$ cat src/rtl/hazard_unit_pkg.sv
// Shared types for the hazard unit: pipeline slot record, control FSM states, stats width.
// Optional statistics counters are enabled with the HAZARD_STATS_EN macro.
package hazard_unit_pkg;

    localparam int REG_BITS   = 5;
    localparam int HAZ_STAT_W = 16;

    localparam int SLOT_EX  = 0;
    localparam int SLOT_MEM = 1;
    localparam int SLOT_WB  = 2;

    typedef logic [REG_BITS-1:0] regbits_t;

    typedef struct packed {
        logic     valid;
        regbits_t wsel;
        logic     regwen;
        logic     is_load;
    } haz_slot_t;

    typedef enum logic [1:0] {
        RUN      = 2'd0,
        LU_STALL = 2'd1,
        FREEZE   = 2'd2
    } haz_state_t;

    localparam haz_slot_t BUBBLE_SLOT = '0;

    function automatic logic readsReg(input logic uses, input regbits_t src, input regbits_t dst);
        return uses && (src == dst);
    endfunction

endpackage

$ cat src/rtl/hazard_unit_if.sv
// Bundle of decode-side inputs and hazard outputs for hazard_unit.
// Counter signals exist only when HAZARD_STATS_EN is defined.
interface hazard_unit_if #(parameter int REG_W = 5);
    import hazard_unit_pkg::*;

    logic             issue_valid;
    logic [REG_W-1:0] issue_wsel;
    logic             issue_regwen;
    logic             issue_is_load;
    logic [REG_W-1:0] dec_rs;
    logic [REG_W-1:0] dec_rt;
    logic             dec_uses_rs;
    logic             dec_uses_rt;
    logic             flush;
    logic             mem_busy;

    logic [REG_W-1:0] ex_wsel;
    logic [REG_W-1:0] mem_wsel;
    logic [REG_W-1:0] wb_wsel;
    logic             pc_stall;
    logic             bubble;
    logic             freeze;
    haz_state_t       state;
`ifdef HAZARD_STATS_EN
    logic [HAZ_STAT_W-1:0] stall_cycles;
    logic [HAZ_STAT_W-1:0] freeze_cycles;
`endif

    modport hu (
        input  issue_valid, issue_wsel, issue_regwen, issue_is_load,
        input  dec_rs, dec_rt, dec_uses_rs, dec_uses_rt, flush, mem_busy,
`ifdef HAZARD_STATS_EN
        output stall_cycles, freeze_cycles,
`endif
        output ex_wsel, mem_wsel, wb_wsel, pc_stall, bubble, freeze, state
    );

    modport tb (
        output issue_valid, issue_wsel, issue_regwen, issue_is_load,
        output dec_rs, dec_rt, dec_uses_rs, dec_uses_rt, flush, mem_busy,
`ifdef HAZARD_STATS_EN
        input  stall_cycles, freeze_cycles,
`endif
        input  ex_wsel, mem_wsel, wb_wsel, pc_stall, bubble, freeze, state
    );

endinterface

$ cat src/rtl/hazard_unit_sat_counter.sv
// Saturating event counter used by the hazard unit statistics.
// Only compiled when HAZARD_STATS_EN is defined.
`ifdef HAZARD_STATS_EN
module sat_counter #(parameter int W = 16) (
    input  logic         clk_i,
    input  logic         rst_ni,
    input  logic         inc_i,
    output logic [W-1:0] count_o
);

    logic [W-1:0] count_q;

    always_ff @(posedge clk_i or negedge rst_ni) begin
        if (!rst_ni) begin
            count_q <= '0;
        end else if (inc_i && (count_q != {W{1'b1}})) begin
            count_q <= count_q + 1'b1;
        end
    end

    assign count_o = count_q;

endmodule
`endif

$ cat src/rtl/hazard_unit.sv
// Pipeline occupancy tracker and load-use / memory-busy stall controller.
// Define HAZARD_STATS_EN to add saturating stall and freeze cycle counters.
module hazard_unit
    import hazard_unit_pkg::*;
#(
    parameter int REG_W = REG_BITS
) (
    input  logic     CLK,
    input  logic     nRST,
    hazard_unit_if.hu bus
);

    haz_slot_t  slot_q [3];
    haz_slot_t  slot_d [3];
    haz_state_t state_q;
    haz_state_t state_d;

    haz_slot_t  issueSlot;
    logic       loadUse;
    logic       pcStall;
    logic       bubbleOut;
    logic       freezeOut;

    always_comb begin
        issueSlot = BUBBLE_SLOT;
        if (bus.issue_valid) begin
            issueSlot.valid   = 1'b1;
            issueSlot.wsel    = regbits_t'(bus.issue_wsel);
            issueSlot.regwen  = bus.issue_regwen;
            issueSlot.is_load = bus.issue_is_load;
        end
    end

    // Register 0 is never a real destination, so it can never cause a hazard.
    assign loadUse = bus.issue_valid && slot_q[SLOT_EX].valid && slot_q[SLOT_EX].is_load
                   && slot_q[SLOT_EX].regwen && (slot_q[SLOT_EX].wsel != '0)
                   && (readsReg(bus.dec_uses_rs, regbits_t'(bus.dec_rs), slot_q[SLOT_EX].wsel)
                    || readsReg(bus.dec_uses_rt, regbits_t'(bus.dec_rt), slot_q[SLOT_EX].wsel));

    always_comb begin
        slot_d[SLOT_EX]  = issueSlot;
        slot_d[SLOT_MEM] = slot_q[SLOT_EX];
        slot_d[SLOT_WB]  = slot_q[SLOT_MEM];
        state_d          = RUN;
        pcStall          = 1'b0;
        bubbleOut        = 1'b0;
        freezeOut        = 1'b0;
        if (bus.mem_busy) begin
            slot_d    = slot_q;
            state_d   = FREEZE;
            pcStall   = 1'b1;
            freezeOut = 1'b1;
        end else if (bus.flush) begin
            slot_d[SLOT_EX] = BUBBLE_SLOT;
            bubbleOut       = 1'b1;
        end else if (loadUse) begin
            slot_d[SLOT_EX] = BUBBLE_SLOT;
            state_d         = LU_STALL;
            pcStall         = 1'b1;
            bubbleOut       = 1'b1;
        end
    end

    always_ff @(posedge CLK or negedge nRST) begin
        if (!nRST) begin
            for (int i = 0; i < 3; i++) begin
                slot_q[i] <= BUBBLE_SLOT;
            end
            state_q <= RUN;
        end else begin
            slot_q  <= slot_d;
            state_q <= state_d;
        end
    end

    assign bus.ex_wsel  = (slot_q[SLOT_EX].valid && slot_q[SLOT_EX].regwen)
                        ? REG_W'(slot_q[SLOT_EX].wsel) : '0;
    assign bus.mem_wsel = (slot_q[SLOT_MEM].valid && slot_q[SLOT_MEM].regwen)
                        ? REG_W'(slot_q[SLOT_MEM].wsel) : '0;
    assign bus.wb_wsel  = (slot_q[SLOT_WB].valid && slot_q[SLOT_WB].regwen)
                        ? REG_W'(slot_q[SLOT_WB].wsel) : '0;

    // Control outputs are forced low while reset is held so nothing leaks out mid-reset.
    assign bus.pc_stall = nRST && pcStall;
    assign bus.bubble   = nRST && bubbleOut;
    assign bus.freeze   = nRST && freezeOut;
    assign bus.state    = state_q;

`ifdef HAZARD_STATS_EN
    sat_counter #(.W(HAZ_STAT_W)) stallCounter (
        .clk_i   (CLK),
        .rst_ni  (nRST),
        .inc_i   (loadUse && !bus.flush && !bus.mem_busy),
        .count_o (bus.stall_cycles)
    );

    sat_counter #(.W(HAZ_STAT_W)) freezeCounter (
        .clk_i   (CLK),
        .rst_ni  (nRST),
        .inc_i   (bus.mem_busy),
        .count_o (bus.freeze_cycles)
    );
`endif

endmodule
$ cat src/flat_wrapper.sv
// flat-port wrapper written by rule: the top's interface ports become plain ports
module hazard_unit_flat import hazard_unit_pkg::*;
#(
    parameter int REG_W = REG_BITS
)
  (CLK, nRST, bus_issue_valid, bus_issue_wsel, bus_issue_regwen, bus_issue_is_load, bus_dec_rs, bus_dec_rt, bus_dec_uses_rs, bus_dec_uses_rt, bus_flush, bus_mem_busy, bus_ex_wsel, bus_mem_wsel, bus_wb_wsel, bus_pc_stall, bus_bubble, bus_freeze, bus_state);
  hazard_unit_if #(.REG_W(REG_W)) bus_i ();
  input  logic CLK;
  input  logic nRST;
  input wire logic [$bits(bus_i.issue_valid)-1:0] bus_issue_valid;
  input wire logic [$bits(bus_i.issue_wsel)-1:0] bus_issue_wsel;
  input wire logic [$bits(bus_i.issue_regwen)-1:0] bus_issue_regwen;
  input wire logic [$bits(bus_i.issue_is_load)-1:0] bus_issue_is_load;
  input wire logic [$bits(bus_i.dec_rs)-1:0] bus_dec_rs;
  input wire logic [$bits(bus_i.dec_rt)-1:0] bus_dec_rt;
  input wire logic [$bits(bus_i.dec_uses_rs)-1:0] bus_dec_uses_rs;
  input wire logic [$bits(bus_i.dec_uses_rt)-1:0] bus_dec_uses_rt;
  input wire logic [$bits(bus_i.flush)-1:0] bus_flush;
  input wire logic [$bits(bus_i.mem_busy)-1:0] bus_mem_busy;
  output wire logic [$bits(bus_i.ex_wsel)-1:0] bus_ex_wsel;
  output wire logic [$bits(bus_i.mem_wsel)-1:0] bus_mem_wsel;
  output wire logic [$bits(bus_i.wb_wsel)-1:0] bus_wb_wsel;
  output wire logic [$bits(bus_i.pc_stall)-1:0] bus_pc_stall;
  output wire logic [$bits(bus_i.bubble)-1:0] bus_bubble;
  output wire logic [$bits(bus_i.freeze)-1:0] bus_freeze;
  output wire logic [$bits(bus_i.state)-1:0] bus_state;
  assign bus_i.issue_valid = bus_issue_valid;
  assign bus_i.issue_wsel = bus_issue_wsel;
  assign bus_i.issue_regwen = bus_issue_regwen;
  assign bus_i.issue_is_load = bus_issue_is_load;
  assign bus_i.dec_rs = bus_dec_rs;
  assign bus_i.dec_rt = bus_dec_rt;
  assign bus_i.dec_uses_rs = bus_dec_uses_rs;
  assign bus_i.dec_uses_rt = bus_dec_uses_rt;
  assign bus_i.flush = bus_flush;
  assign bus_i.mem_busy = bus_mem_busy;
  assign bus_ex_wsel = bus_i.ex_wsel;
  assign bus_mem_wsel = bus_i.mem_wsel;
  assign bus_wb_wsel = bus_i.wb_wsel;
  assign bus_pc_stall = bus_i.pc_stall;
  assign bus_bubble = bus_i.bubble;
  assign bus_freeze = bus_i.freeze;
  assign bus_state = bus_i.state;
  hazard_unit #(.REG_W(REG_W)) u_core (.CLK(CLK), .nRST(nRST), .bus(bus_i));
endmodule
$ cat config.mk
export PLATFORM = asap7
export DESIGN_NAME = hazard_unit_flat
export DESIGN_NICKNAME = d
export VERILOG_FILES = /design/src/rtl/hazard_unit_pkg.sv /design/src/rtl/hazard_unit_if.sv /design/src/rtl/hazard_unit_sat_counter.sv /design/src/rtl/hazard_unit.sv /design/src/flat_wrapper.sv
export SDC_FILE = /design/constraint.sdc
export NUM_CORES = 1
export LEC_CHECK = 0
export BUFFER_PORTS_ARGS = -buffer_cell BUFx4_ASAP7_75t_R
export CAP_MARGIN = 20
export CORE_MARGIN = 2
export CORE_UTILIZATION = 45
export CORNER = TC
export DETAILED_ROUTE_END_ITERATION = 10
export GPL_ROUTABILITY_DRIVEN = 0
export GPL_TIMING_DRIVEN = 0
export PLACE_DENSITY = 0.68
export SLEW_MARGIN = 25
export SYNTH_ARGS = -nofsm -noshare
export SYNTH_HDL_FRONTEND = slang
export SYNTH_HIERARCHICAL = 1
export SYNTH_MINIMUM_KEEP_SIZE = 0
export SYNTH_SLANG_ARGS = --single-unit
$ cat constraint.sdc
# times in ps, capacitances in fF
create_clock -name CLK -period 310 [get_ports CLK]
set_input_delay 62 -clock CLK [delete_from_list [all_inputs] [get_ports CLK]]
set_output_delay 62 -clock CLK [all_outputs]
set_load 0.5 [all_outputs]
# Word level (Yosys, flattened, before mapping)
# Cells that the tools add are included.
# op_classes
shifts,0
reduce_logical,15
n_mux,15
n_lt_le_gt_ge,0
n_addsub,0
n_bitwise,0
div,0
n_mul,0
n_eq_ne,2
# op_table
cell,count
$mux W8,3
$mux W5,3
$logic_and A1 B1 Y1,13
$eq A5 B5 Y1,2
$mux W1,7
$reduce_bool A5 Y1,1
$mux W2,2
$logic_or A1 B1 Y1,1
# word_totals
latch_bits,0
out_inout_bits,20
word_cells,43
memories,0
mem_bits_rw,0
reg_bits,24
rom_bits,0

# Depth between registers and ports, before layout
# Gate-level depths: netlist of the first run.
# logic_depth
word_depth,9
depth_mapped,6
ltp_nobuf,4

# Worst setup path before layout of the first run
# No wires, ideal clock.
# synth_path
path_kind,reg2out
start,register u_core/slot_q[20] (netlist name)
end,output bus_pc_stall
stages_incl_launch_ff,6
slack_ps,30.6
path_buffers,1
arrival_ps,217.4
path_cell_list,DFFASRHQNx1 AND5x1 OR4x1 BUFx6f OR3x1 OAI22x1
# synth_via
elab_chain_len,8
elab_cells_between_ends,12
cone_classes,2 x eq/ne; 3 x mux; 7 x reduce/logical
# synth_rtl
item,line,source
start: declaration,hazard_unit.sv:13,haz_slot_t slot_q [3];
start signal: assignment,hazard_unit.sv:71,slot_q <= slot_d;
$eq A5 B5 Y1,hazard_unit_pkg.sv:30,return uses && (src == dst);
$logic_and A1 B1 Y1,hazard_unit_pkg.sv:30,
$logic_or A1 B1 Y1,hazard_unit.sv:38,"|| readsReg(bus.dec_uses_rt, regbits_t'(bus.dec_rt), slot_q[SLOT_EX].wsel));"
$logic_and A1 B1 Y1 (*),hazard_unit.sv:37,"&& (readsReg(bus.dec_uses_rs, regbits_t'(bus.dec_rs), slot_q[SLOT_EX].wsel)"
$mux W1 (*),hazard_unit.sv:56,end else if (loadUse) begin
$mux W1 (*),hazard_unit.sv:53,end else if (bus.flush) begin
$mux W1 (*),hazard_unit.sv:48,if (bus.mem_busy) begin
$logic_and A1 B1 Y1 (*),hazard_unit.sv:84,assign bus.pc_stall = nRST && pcStall;
end: declaration,flat_wrapper.sv:23,output wire logic [$bits(bus_i.pc_stall)-1:0] bus_pc_stall;
# Mark *: on every way between the ends. The rest lies on a longest branch, timed or not.

# Worst setup path after layout of the first run
# Ends and elaborated chain as after synthesis.

==> metrics.txt, run 1 <==
WP buf/inv=1; Worst path slowest cell=DFFASRHQNx1; CTS tree=done; cell type group with the largest total delay on the critical path=simple AND/OR/NAND/NOR gates; count leader, synth=DFFASRHQNx1; fin crit share=113%; top-area cell type share of the netlist area=a little over two fifths; Final min period=351 ps; leading area contributor after synthesis=DFFASRHQNx1; Area growth, synth to finish=40.6%; die area=approximately 120 um^2; Max VDD drop=2.20 mV; reg2reg end=u_core/slot_q[19]; Slew headroom=between 70 and 80%; post-DP HPWL=around 380 um; Commonest cells post-synth=24 x DFFASRHQNx1, 16 x NOR2x1, 14 x INVx1; Final WS setup=-41.0 ps; maximum capacitance violations=0; crit start category=register; origin of the critical flop-to-flop path=u_core/slot_q[18]; routed vias=1610; slowest stage delay, CP=around 74 ps; Clock Latency Late Sink=51 ps; failing checks=negative setup slack; NumNets Final=between 200 and 300; CTS Buf Count=3; fraction of layout cells with a size suffix above 1=48.3%; outcome=complete, but fails checks; synthesis-stage register bit count=24; pwr/cell area=7210 mW/mm^2; Reg2Reg Setup Slack=54 ps; CTS sink count=24; Setup violations, final=2; RSZ-0062 raised after global routing=true; Hold WS=roughly 11 ps; die height=10.8 um; Hold Buf Count CTS=0; # IOs=44; kind of critical path=register to primary output; Post-Syn Area=20.7 um^2; Crit. Startpoint=u_core/slot_q[20]; final instance count without filler cells=approximately 280; Fin. Hold Viols=0; Fmax=2850 MHz; filler cell count=about 250; largest net degree at the start of global routing=27; Synth Instances=145; CORE AREA=43.4 um^2; footprint of the multi-input gates=10.1 um^2; Die Width=about 11 um; remaining antenna violation count after routing=0; WL per Instance=about 1.7 um; initial core utilization=47.7%; vias in the first global route=1559; FF+latch area=9.10 um^2; diode count=0; critical path depth=5; Synth area leaders=DFFASRHQNx1 44%, XOR2x2 7.8%, NOR2x1 6.8%, AND2x2 4.7%, AO32x1 4.5%; clk root buf=BUFx2; Post-Route WL=475 um; site row count=24; Leak=23.1 nW; worst path required time=between 200 and 250 ps; DR vias/cell=5.79; critical path peak fanout=6; Tot GR Track Use=5.04%; synth unique cells=24; GRT Residual Overflow=0; Cell Chain, Critical Path=AND5x1, OR4x1, OR3x1, OAI22x1, BUFx4f; Worst Max-Slew Pin Slew=between 80 and 90 ps; initial DRC count=17; Slew Viols, Final=0; crit end category=primary output; Final Skew=5.72 ps; DR DRC count=0; post-synthesis async set-or-reset flop share=100%; CTS Buffer Depth=2; Buffers on Ports=42; global-route wire length before repair=753 um; min-delay worst type=input pin to async pin; CP Data Arrival Time=289 ps; Avg Synthesized Cell Area=0.143 um^2; Placed Cells=258; main flop type after synthesis=DFFASRHQNx1; sequential cell area fraction in the yosys report=between 40% and 50%; CTS H-Tree Depth=1; Worst-path clk slew=45 ps; TritonRoute pass-1 iters=2; Reg2Reg Depth=6; yosys warns=33
kinds of logic after synthesis:
logic type / after synthesis / share of synthesized area, %
flip-flops: 24 / 44.0
buffers and inverters: 24 / 7.19
other: 1 / 0.211
AO/OA/AOI/OAI: 33 / 17.8
XOR/XNOR: 10 / 7.75
AND/OR/NAND/NOR: 53 / 23.1
cell usage in the layout, fill, tap and decap left out, drive strengths merged:
| master | count |
|---|---|
| OA21 | 7 |
| AND5 | 1 |
| OAI21 | 1 |
| INV | 15 |
| AND3 | 7 |
| AO32 | 8 |
| AOI22 | 1 |
| TIEHI | 24 |
| AO21 | 8 |
| NOR3 | 1 |
| AOI21 | 7 |
| OR3 | 3 |
| NAND2 | 7 |
| OAI22 | 1 |
| DFFASRHQN | 24 |
| AND2 | 11 |
| XOR2 | 10 |
| OR4 | 1 |
| OR2 | 4 |
| AND4 | 2 |
| BUF | 71 |
| NOR2 | 16 |
report_power, final:
| group | internal (mW) | switching [mW] |
|---|---|---|
| sequential | 0.0828 | 0.00881 |
| combinational | 0.0465 | 0.0309 |
| clock | 0.0115 | 0.0293 |
| total | 0.141 | 0.0690 |
what timing repair did:
item | in CTS | in global routing
setup buffers | 13 | 6
resized for setup | 3 | 0
endpoints found under the hold margin | 0 | 0
setup endpoints to repair | 2 | 2
pin swaps | 6 | 3
sequential cells by signal (all words and copies together), names as in the netlist:
register / flops
u_core/slot_q: 22
u_core/bus.state: 2
cell type report:
| cell class | instances | share of cell area, % |
|---|---|---|
| Clock buffer | 3 | 0.752 |
| Multi-Input combinational cell | 96 | 34.9 |
| Tie cell | 24 | 3.61 |
| Buffer | 7 | 1.75 |
| Tap cell | 48 | 4.81 |
| Sequential cell | 24 | 31.3 |
| Clock inverter | 1 | 0.251 |
| Timing Repair Buffer | 61 | 20.6 |
| Inverter | 14 | 2.11 |
routing by layer:
| layer | track usage, % | vias up | routed length (um) |
|---|---|---|---|
| M3 | 10.8 | 101 | 236 |
| M5 | 1.97 | 0 | 31 |
| M6 | 0 | 0 | 0 |
| M4 | 1.95 | 29 | 43 |
| M2 | 9.74 | 854 | 164 |
| M1 | - | 626 | - |
| M7 | 0 | - | 0 |
metrics by stage:
stage	setup TNS [ps]	total power [mW]	instance area (um^2)	setup WS [ps]	util [%]
floorplan	0	0.140	21.7	30.6	-
global placement	-8.64	0.163	27.4	-7.04	63.1
detailed placement	-16.7	0.164	27.4	-10.7	63.1
CTS	-102	0.209	28.7	-53.0	66.2
global route	-97.7	0.218	29.1	-51.2	67.0
finish	-77.7	0.210	29.1	-41.0	67.0
worst reg2reg max path, stage delays in order, from the launching register on:
cell	delay (ps)
DFFASRHQNx1	76
BUFx3	29
XOR2x2	32
AND4x1	34
AOI22x1	23
BUFx3	34
AO21x2	28
worst max-delay path by stage:
stage                         endpoint  slack [ps]
final                     bus_pc_stall         -41
after detailed placement  bus_pc_stall         -11
after floorplan           bus_pc_stall          31
after global routing      bus_pc_stall         -51
after CTS                 bus_pc_stall         -53
after global placement    bus_pc_stall          -7
Note: power is estimated with default switching activity, not from simulation.
==> run 2: changes to the inputs <==
--- a/config.mk
+++ b/config.mk
@@ -6,7 +6,7 @@
 export NUM_CORES = 1
 export LEC_CHECK = 0
 export BUFFER_PORTS_ARGS = -buffer_cell BUFx4_ASAP7_75t_R
-export CAP_MARGIN = 20
+export CAP_MARGIN = 0
 export CORE_MARGIN = 2
 export CORE_UTILIZATION = 45
 export CORNER = TC
@@ -14,9 +14,8 @@
 export GPL_ROUTABILITY_DRIVEN = 0
 export GPL_TIMING_DRIVEN = 0
 export PLACE_DENSITY = 0.68
+export SKIP_CTS_REPAIR_TIMING = 1
 export SLEW_MARGIN = 25
 export SYNTH_ARGS = -nofsm -noshare
 export SYNTH_HDL_FRONTEND = slang
-export SYNTH_HIERARCHICAL = 1
-export SYNTH_MINIMUM_KEEP_SIZE = 0
 export SYNTH_SLANG_ARGS = --single-unit
==> metrics.txt, run 2 <==
Worst Max-Slew Pin Slew=93.3 ps (was 88.8 ps); DR DRC count=0 (unchanged); clock share of power=23.1% (was 19.4%); die height=10.8 um (about the same); vias in the first global route=1449 (was 1559); cell type group with the largest total delay on the critical path=flip-flops (was simple AND/OR/NAND/NOR gates); critical path peak fanout=10 (was 6); CTS tree=done (unchanged); Post-Route WL=464 um (was 475 um); sequential share of power=44.3% (was 43.7%); Crit. Startpoint=u_core.slot_q[18] (was u_core/slot_q[20]); Slew headroom=70.8% (was 72.3%); Final min period=367 ps (was 351 ps); critical path depth=6 (was 5); max FFs per register=22 (unchanged); fin crit share=119% (was 113%); Max VDD drop=1.63 mV (was 2.20 mV); Clock Latency Late Sink=51 ps (about the same); largest net degree at the start of global routing=27 (unchanged); CTS H-Tree Depth=1 (unchanged); Biggest register=u_core.slot_q (was u_core/slot_q); WP buf/inv=2 (was 1); TritonRoute pass-1 iters=2 (unchanged); count leader, synth=DFFASRHQNx1 (unchanged); CTS sink count=24 (unchanged); leading area contributor after synthesis=DFFASRHQNx1 (unchanged); initial DRC count=29 (was 17); post-synthesis compound-gate area fraction=18.3% (was 17.8%); fraction of layout cells with a size suffix above 1=45.0% (was 48.3%); most frequent cells in the layout=40 x BUFx4, 24 x DFFASRHQNx1, 24 x TIEHIx1, 16 x NOR2x1, 14 x INVx1 (was 40 x BUFx4, 24 x DFFASRHQNx1, 24 x TIEHIx1, 19 x BUFx3, 16 x NOR2x1); post-synthesis async set-or-reset flop share=100% (unchanged); die area=116 um^2 (about the same); Slew Viols, Final=0 (unchanged); Final Skew=5.85 ps (was 5.72 ps); Post-Syn Area=20.6 um^2 (was 20.7 um^2); post-synthesis adder-cell area fraction=0% (unchanged); reg2reg end=u_core.slot_q[16] (was u_core/slot_q[19]); Synth area leaders=DFFASRHQNx1 44%, XOR2x2 7.0%, NOR2x1 6.8%, AO32x1 4.5%, AND2x2 4.2% (was DFFASRHQNx1 44%, XOR2x2 7.8%, NOR2x1 6.8%, AND2x2 4.7%, AO32x1 4.5%); Worst-path clk slew=43 ps (was 45 ps); synth unique cells=24 (unchanged); total negative setup slack=-112 ps (was -77.7 ps); Power, Total=0.211 mW (was 0.210 mW); diode count=0 (unchanged); Cell Chain, Critical Path=XOR2x2, AND5x1, AOI22x1, BUFx6f, OAI22x1, BUFx4f (was AND5x1, OR4x1, OR3x1, OAI22x1, BUFx4f); slowest stage delay, CP=86 ps (was 74 ps); Setup violations, final=2 (unchanged); CORE AREA=43.4 um^2 (unchanged); internal power=0.145 mW (was 0.141 mW); Area growth, synth to finish=36.5% (was 40.6%); Worst path slowest cell=DFFASRHQNx1 (unchanged); Fin. Hold Viols=0 (unchanged); site row count=24 (unchanged); crit start category=register (unchanged); NumNets Final=243 (was 255); pwr/cell area=7480 mW/mm^2 (was 7210 mW/mm^2); global-route wire length before repair=717 um (was 753 um); outcome=complete, but fails checks (unchanged); Reg2Reg Depth=7 (was 6); top-area cell type share of the netlist area=44.1% (was 44.0%); # IOs=44 (unchanged); Buffers on Ports=42 (unchanged); Commonest cells post-synth=24 x DFFASRHQNx1, 16 x NOR2x1, 14 x INVx1 (unchanged); Synth Instances=145 (unchanged); Fmax=2720 MHz (was 2850 MHz); CTS Buffer Depth=2 (unchanged); Final WS setup=-57.4 ps (was -41.0 ps); sequential cell area fraction in the yosys report=44.1% (was 44.0%); largest family of logic cells by synthesized area=simple AND/OR/NAND/NOR gates (unchanged); Avg Synthesized Cell Area=0.142 um^2 (was 0.143 um^2); Reg2Reg Setup Slack=30 ps (was 54 ps); origin of the critical flop-to-flop path=u_core.slot_q[18] (was u_core/slot_q[18]); WL per Instance=1.74 um (was 1.71 um); min-delay worst type=input pin to async pin (unchanged); yosys warns=1 (was 33); crit end category=primary output (unchanged); Leak=21.8 nW (was 23.1 nW); Tot GR Track Use=4.87% (was 5.04%); GRT Residual Overflow=0 (unchanged); post-DP HPWL=383 um (was 381 um); Switching Share=31.4% (was 32.9%); Worst Setup EP=bus_pc_stall (unchanged); maximum capacitance violations=0 (unchanged); DR vias/cell=5.94 (was 5.79); most common cell after layout, fill and taps aside=BUFx4 (unchanged); Die Width=10.8 um (about the same); routed vias=1579 (was 1610); main flop type after synthesis=DFFASRHQNx1 (unchanged); failing checks=negative setup slack (unchanged); remaining antenna violation count after routing=0 (unchanged); initial core utilization=47.6% (was 47.7%); kind of critical path=register to primary output (unchanged); synthesis-stage register bit count=24 (unchanged); CP Data Arrival Time=305 ps (was 289 ps); Gate power share=32.6% (was 36.9%); CTS Buf Count=3 (unchanged); clk root buf=BUFx2 (unchanged); Simple-Gate Fraction of Synth Area=23.2% (was 23.1%); Sw Pwr=0.0662 mW (was 0.0690 mW); worst path required time=248 ps (about the same); XOR/XNOR Fraction of Synth Area=6.99% (was 7.75%); RSZ-0062 raised after global routing=true (unchanged)
## run 2: changes by cell type after synthesis
cell | previous run | this run
AND5x1 | 1 | 2
XOR2x2 | 10 | 9
AND4x1 | 2 | 1
NAND2x1 | 7 | 8
AND2x2 | 11 | 10
OA21x2 | 7 | 8
## run 2: how the worst min path moves through the flow
stage                     depth (start not counted)  slack (ps)                   to               from
after detailed placement                          1          63     u_core.slot_q[3]  u_core.slot_q[11]
after floorplan                                   0          41  u_core.bus.state[0]               nRST
after CTS                                         1          13  u_core.bus.state[1]       bus_mem_busy
after global routing                              1          11  u_core.bus.state[1]       bus_mem_busy
after global placement                            1          63     u_core.slot_q[3]  u_core.slot_q[11]
final                                             1          11  u_core.bus.state[0]               nRST
## run 2: per-layer routing
layer | global-route usage (%) | vias to the layer above | wire length, um
M2 | 9.75 | 846 | 160
M6 | 0 | 0 | 0
M5 | 1.83 | 0 | 27
M3 | 10.2 | 100 | 229
M7 | 0 | - | 0
M1 | - | 604 | -
M4 | 1.89 | 29 | 47
## run 2: kinds of logic (layout without fill, tap and decap cells)
logic type	Yosys count	after routing
buf+inv	24	74
other cells	1	24
xor+xnor	9	9
flops	24	24
simple gates	53	53
compound gates	34	34
## run 2: worst reg2reg max path: stages (launching register included)
cell	delay [ps]
DFFASRHQNx1	86
AND5x1	40
OR4x1	41
BUFx6f	22
BUFx3	18
BUFx3	20
AO32x1	31
AO21x2	25
## run 2: through the flow
| step | hold slack (ps) | setup slack, ps | instance area, um^2 | util (%) | cells |
|---|---|---|---|---|---|
| 6_report | 10.7 | -57.4 | 28.2 | 65.0 | 266 |
| 5_1_grt | 10.7 | -66.9 | 28.2 | 65.0 | 266 |
| 4_1_cts | 13.0 | -76.7 | 27.7 | 63.9 | 262 |
| 3_5_place_dp | 63.0 | -14.7 | 27.3 | 63.0 | 258 |
| 3_3_place_gp | 62.6 | -12.8 | 27.3 | 63.0 | 258 |
| 2_1_floorplan | 40.8 | 25.6 | 21.7 | - | 168 |
## run 2: final cells by class
class                           instances  area, um^2
Fill cell                             254        15.2
Multi-Input combinational cell         96        10.0
Sequential cell                        24        9.10
Timing Repair Buffer                   46        4.67
Tap cell                               48        1.40
Tie cell                               24        1.05
Buffer                                 10       0.948
Inverter                               14       0.612
Clock buffer                            4       0.394
## run 2: power groups by stage
stage / Sequential (mW) / Combinational, mW / Clock [mW]
floorplan: 0.0947 / 0.0448 / 0
detailed placement: 0.0961 / 0.0681 / 0
CTS: 0.0935 / 0.0682 / 0.0489
global route: 0.0942 / 0.0723 / 0.0514
global placement: 0.0958 / 0.0671 / 0
finish: 0.0934 / 0.0687 / 0.0487
